<file path="config.mk">
export PLATFORM = ihp-sg13g2
export DESIGN_NAME = instr_fetch_queue
export DESIGN_NICKNAME = d
export VERILOG_FILES = /design/src/rtl/instr_fetch_queue.sv
export SDC_FILE = /design/constraint.sdc
export NUM_CORES = 1
export LEC_CHECK = 0
export BUFFER_PORTS_ARGS = -buffer_cell sg13g2_buf_2
export CAP_MARGIN = 20
export CORE_UTILIZATION = 45
export DETAILED_ROUTE_END_ITERATION = 16
export GPL_TIMING_DRIVEN = 0
export HOLD_SLACK_MARGIN = 0.02
export PLACE_DENSITY = 0.74
export RECOVER_POWER = 25
export SETUP_SLACK_MARGIN = 0.02
export SYNTH_ARGS = -nofsm -noshare
export SYNTH_HDL_FRONTEND = slang
export SYNTH_SLANG_ARGS = --single-unit
</file>
<file path="constraint.sdc">
create_clock -name clock -period 1.2 [get_ports clock]
set_input_delay 0.12 -clock clock [delete_from_list [all_inputs] [get_ports clock]]
set_output_delay 0.12 -clock clock [all_outputs]
set_load 0.03 [all_outputs]
</file>
<file path="src/rtl/instr_fetch_queue.sv">
// Instruction prefetch FIFO: buffers raw words from instruction memory
// and presents the oldest one split into opcode and address fields.
module instr_fetch_queue #(
    parameter int OPCODE_W = 3,
    parameter int ADDR_W   = 5,
    parameter int DEPTH    = 4,
    localparam int INS_W   = OPCODE_W + ADDR_W,
    localparam int PTR_W   = $clog2(DEPTH),
    localparam int CNT_W   = PTR_W + 1
) (
    input  logic                clock,
    input  logic                reset,
    input  logic                flush,
    input  logic                in_valid,
    input  logic [INS_W-1:0]    in_ins,
    output logic                in_ready,
    output logic                out_valid,
    input  logic                out_ready,
    output logic [OPCODE_W-1:0] opcode_out,
    output logic [ADDR_W-1:0]   address_out,
    output logic [CNT_W-1:0]    count
);

    logic [INS_W-1:0] mem_q [DEPTH];
    logic [PTR_W-1:0] wr_ptr_q, wr_ptr_d;
    logic [PTR_W-1:0] rd_ptr_q, rd_ptr_d;
    logic [CNT_W-1:0] count_q, count_d;
    logic             push, pop;
    logic [INS_W-1:0] head;

    assign in_ready  = (count_q != CNT_W'(DEPTH));
    assign out_valid = (count_q != '0);
    assign push      = in_valid && in_ready;
    assign pop       = out_valid && out_ready;
    assign count     = count_q;

    assign head        = mem_q[rd_ptr_q];
    assign opcode_out  = out_valid ? head[INS_W-1:ADDR_W] : '0;
    assign address_out = out_valid ? head[ADDR_W-1:0] : '0;

    always_comb begin
        wr_ptr_d = wr_ptr_q;
        rd_ptr_d = rd_ptr_q;
        count_d  = count_q;
        if (flush) begin
            wr_ptr_d = '0;
            rd_ptr_d = '0;
            count_d  = '0;
        end else begin
            // DEPTH is a power of two, so pointer overflow is the wrap
            if (push) wr_ptr_d = wr_ptr_q + PTR_W'(1);
            if (pop)  rd_ptr_d = rd_ptr_q + PTR_W'(1);
            if (push && !pop)      count_d = count_q + CNT_W'(1);
            else if (pop && !push) count_d = count_q - CNT_W'(1);
        end
    end

    always_ff @(posedge clock or posedge reset) begin
        if (reset) begin
            wr_ptr_q <= '0;
            rd_ptr_q <= '0;
            count_q  <= '0;
        end else begin
            wr_ptr_q <= wr_ptr_d;
            rd_ptr_q <= rd_ptr_d;
            count_q  <= count_d;
        end
    end

    always_ff @(posedge clock) begin
        if (push && !flush) mem_q[wr_ptr_q] <= in_ins;
    end

endmodule

</file>
## After elaboration in Yosys (flattened, before gate mapping)

Memories as Yosys holds them, arrays and structs flattened.
Cells that the tools add are included.

- Add/subtract/negate cells: 4
- Eq/ne operators: 1
- Reduce and logical (&&, ||, !) cells: 12
- Multiplexer cells: 11

Operator list:

| cell | number |
|---|---|
| 3-bit two-way mux | 4 |
| 2-bit two-way mux | 4 |
| 3-bit nonzero test | 2 |
| 1-bit logical AND | 5 |
| 5-bit two-way mux | 1 |
| 2-bit by 1-bit adder with 2-bit output, second input constant | 2 |
| 2-bit nonzero test | 2 |
| 3-bit by 1-bit adder with 3-bit output, second input constant | 1 |
| 1-bit zero test | 3 |
| 3-bit != test, second input constant | 1 |
| 3-bit by 1-bit subtractor with 3-bit output, second input constant | 1 |
| 1-bit two-way mux | 2 |

- Memories: 1
- Input port bits: 13
- Logic and storage cells: 32
- Bits in writable memories: 32
- Register bits after elaboration: 7
- Output and inout bits: 13

Memory list:

| name | words | bits a word | rd ports | clocked after memory_dff | wr ports | line | RTL |
|---|---|---|---|---|---|---|---|
| mem_q | 4 | 8 | 1 | 0 | 1 | 24 | `logic [INS_W-1:0] mem_q [DEPTH];` |

## Longest topological paths before layout

- Word-level depth: 7
- Depth in mapped cells: 6
- Depth with buffers taken out: 4

## Worst setup path after synthesis

Ideal clock, no wire load.

- Path type: flip-flop to flip-flop
- Start: register count_q[1], in the netlist count[1]
- End: memory mem_q[2][0] in the netlist's numbering
- Path slack: -0.073 ns
- Setup time: 0.122 ns
- Path buffers: 1
- Period minus slack after synthesis: 1.273 ns
- Stages on the path, launching flop included: 6
- Arrival time: 1.151 ns
- Required time: 1.078 ns
- Cell sequence: dfrbpq_1 -> inv_1 -> a21o_1 -> buf_4 -> nor4_2 -> mux2_1

- Cells in the longest elaborated chain, start to end: 5

Ends and longest elaborated chain:

| item | line | RTL |
|---|---|---|
| start, declared | 27 | `logic [CNT_W-1:0] count_q, count_d;` |
| start signal, assigned | 66 | `count_q <= count_d;` |
| 3-bit != test | 31 | `assign in_ready = (count_q != CNT_W'(DEPTH));` |
| 1-bit logical AND | 33 | `assign push = in_valid && in_ready;` |
| 1-bit logical AND | 71 | `if (push && !flush) mem_q[wr_ptr_q] <= in_ins;` |
| 1-bit two-way mux | 71 |  |
| 1-bit two-way mux (implied by the code) | 71 |  |
| end, declared | 24 |  |

No other way between the ends.

## Worst setup path after layout

- Start: register count_q[1], in the netlist count[1]
- End: memory mem_q[0][6] in the netlist's numbering

The elaborated chain is that of the path after synthesis.

==> impl_results.md <==
* Status: finished, final reports clean
* Slowest stage cell on the critical path: or4_2
* Detailed Routing Iterations Pass 1 at 4
* Total of max-cap violations at 0
* Layout Area Growth over Synthesis at 23.0%
* Synth Flop Type: dfrbpq_1
* Grt ovf at 0
* First-pass GRT wire length at approximately 9300 um
* Multi-input logic area at 0.00140 sq mm
* Crit Path Max Fanout at 8
* Worst vdd ir at about 4.2 mV
* CP endpoint kind: flop
* Synth area leader: dfrbpq_1
* Simple logic cell fraction of the synthesized area at 0.106
* Largest family of logic cells by synthesized area: multiplexers
* Clock Skews at ~4.3 ps
* Post-route minimum period at 1120 ps
* Slowest stage delay, CP at approximately 210 ps
* Routed WL at slightly below 6000 um
* Tap cells at 0
* Area contributors post-synth: dfrbpq_1 56%, mux2_1 17%, mux4_1 8.9%
* Synth Cell Area at ~0.0034 sq mm
* Die Y at around 120 um
* Cell row count at 22
* Hold/Removal Path Class: input pin to flop
* Metal2 wire length at approximately 3500 um
* Initial antenna violation count at 0
* Max-fanout violation count at 0
* Critical path class: flop to flop
* Yosys cell types at 29
* Ports at 26
* Clk Latency, worst-skew pair at around 220 ps
* Clock Path Buffers at 2
* Pwr Density at approximately 800 mW/mm^2
* Drc violations at 0
* Largest net degree at the start of global routing at 9
* DR iter-0 viols at 85
* Die area at approximately 0.015 sq mm
* Most frequent cells in the layout: 35 x dfrbpq_1, 32 x mux2_1, 32 x tiehi
* Vias in the first global route at about 1400
* CP Launch Type: flop
* Post-DP HPWL at ~4400 um
* Syn_area_per_cell at 24.4 sq um
* Final period utilization at 0.935
* Final std cells w/o fill at about 220
* Final net count at 227
* Root Driver: buf_4
* Placed cells at 202
* Max-slew violations at 0
* DR WL Metal4 at 56 um
* Fillers at around 360
* Commonest non-fill, non-tap cell in the layout: dfrbpq_1
* RSZ-0062 raised after global routing: no
* DR WL/cell at roughly 27 um
* Worst rel slew slack at 0.915
* Remaining antenna violation count at 0
* H-tree Lvls at 3
* TritonCTS clock tree: done
* Routed vias/inst at 5.58
* Compound-Gate Fraction of Synth Area at 0.0309
* CP Data Required Time at 1310 ps
* Synth top area share at 0.560
* Initial Utilization at 0.474
* WL Metal3 at approximately 2400 um
* Endpoints failing setup at 0
* XOR/XNOR Fraction of Synth Area at 0.00852
* Static Leak at approximately 210 nW
* Fin Setup TNS at 0 ps
* Vias at between 1000 and 1500
* Data arrival, critical path at ~1200 ps
* Fmax at 891 MHz
* FF+latch area at ~0.0019 sq mm
* Cells after Synth at between 100 and 150
* Finished Cell Area at 0.00419 sq mm
* Die width at roughly 120 um
* #FFs+latches synth at 39
* YS warnings at 1
* Core Area at roughly 0.007 sq mm
* Post-synthesis mux area share at 0.266
* Final Util at 0.584
* Clock-pin transition on the worst setup and hold timing paths at roughly 40 ps
* # diodes at 0
* Actual slew at the worst max-slew pin at 213 ps
* Seq/Total Area, Yosys at 0.560
* TritonCTS buffer count at 9
* Final count of hold timing violations at 0
* Cts-stage hold buffer count at 0
* Final GP Congestion at between 0.4 and 0.5
* Flop2flop setup slack at roughly 80 ps
* Dpl cell area at around 0.0039 sq mm
* Fraction of layout cells with a size suffix above 1 at 0.247
* GRT Resource Usage Total at 0.0592
* Port buffer count at 23
* Worst path cell trace: buf_2, inv_2, a21o_1, buf_4, or4_2, buf_8, mux2_1
* CTS Sinks at 39
-- synthesized netlist by cell type (2+ instances only) --
| cell | n |
|---|---|
| dfrbpq_1 | 39 |
| mux2_1 | 32 |
| and2_1 | 9 |
| mux4_1 | 8 |
| inv_1 | 5 |
| a21oi_1 | 4 |
| buf_1 | 4 |
| nor2_1 | 4 |
| nand2_1 | 3 |
| nor2b_1 | 3 |
| o21ai_1 | 3 |
| a221oi_1 | 2 |
| buf_2 | 2 |
| nand2b_1 | 2 |
| nand3_1 | 2 |
| nor3_2 | 2 |
| or3_1 | 2 |
| or3_2 | 2 |
| xor2_1 | 2 |
-- power breakdown --
part,internal [W],switching [W],total (W)
clock,0.000333,0.000298,0.000631
sequential,0.00212,0.0000976,0.00222
combinational,0.000275,0.000178,0.000453
-- state kept, by name (all words and copies together), names as in the netlist --
name,count
count,3
mem_q,32
rd_ptr_q,2
wr_ptr_q,2
-- area by class of cell --
class	instances	area share
buffer	5	0.0147
clock buffer	15	0.0415
clock inverter	1	0.00130
inverter	5	0.00692
multi-input combinational	88	0.334
sequential	39	0.457
tie	32	0.0554
timing repair buffer	34	0.0883
-- kinds of logic after synthesis --
logic type / count (synthesis)
muxes: 41
DFF: 39
and+or+nand+nor: 35
buffers and inverters: 12
AOI/OAI and AO/OA: 10
xor gates and xnor gates: 2
other: 1
-- worst paths after layout --
check                       startpoint           to  cells past startpoint
hold / removal                   flush  rd_ptr_q[0]                      2
max in group asynchronous        reset     count[1]                      2
min in group asynchronous        reset  rd_ptr_q[0]                      2
setup reg to reg              count[1]  mem_q[0][6]                      7
setup / recovery              count[1]  mem_q[0][6]                      7
hold reg to reg            mem_q[1][1]  mem_q[1][1]                      1
-- layer usage --
metal | vias to the layer above | track usage | part of all wire
Metal1 | 675 | - | -
Metal2 | 537 | 0.159 | 0.59
Metal3 | 11 | 0.0852 | 0.40
Metal4 | 0 | 0.00160 | 0.0095
Metal5 | - | 0 | 0
-- worst max-delay path, delay by kind of cell (launching register included) --
family,cells,cell delay (ps)
buffers and inverters,4,360
and+or+nand+nor,1,210
DFF,1,190
muxes,1,140
AOI/OAI and AO/OA,1,110
-- repair_timing --
| action | CTS | global route |
|---|---|---|
| gates resized for setup | 13 | 5 |
| setup buffers | 3 | 0 |
| pin swaps | 2 | 1 |
| setup endpoints to repair | 39 | 36 |
| cloned | 0 | 0 |
-- stage by stage --
stage                     total power, W  setup WS [ps]  hold WS [ps]
after floorplan                  0.00254          -50.2           249
after global placement           0.00263           -253           308
after detailed placement         0.00268           -397           269
after CTS                        0.00332           20.6          30.0
after global routing             0.00343           21.0          31.9
final                            0.00330           77.7          38.6
No activity file was read; power rests on OpenSTA's default activity.
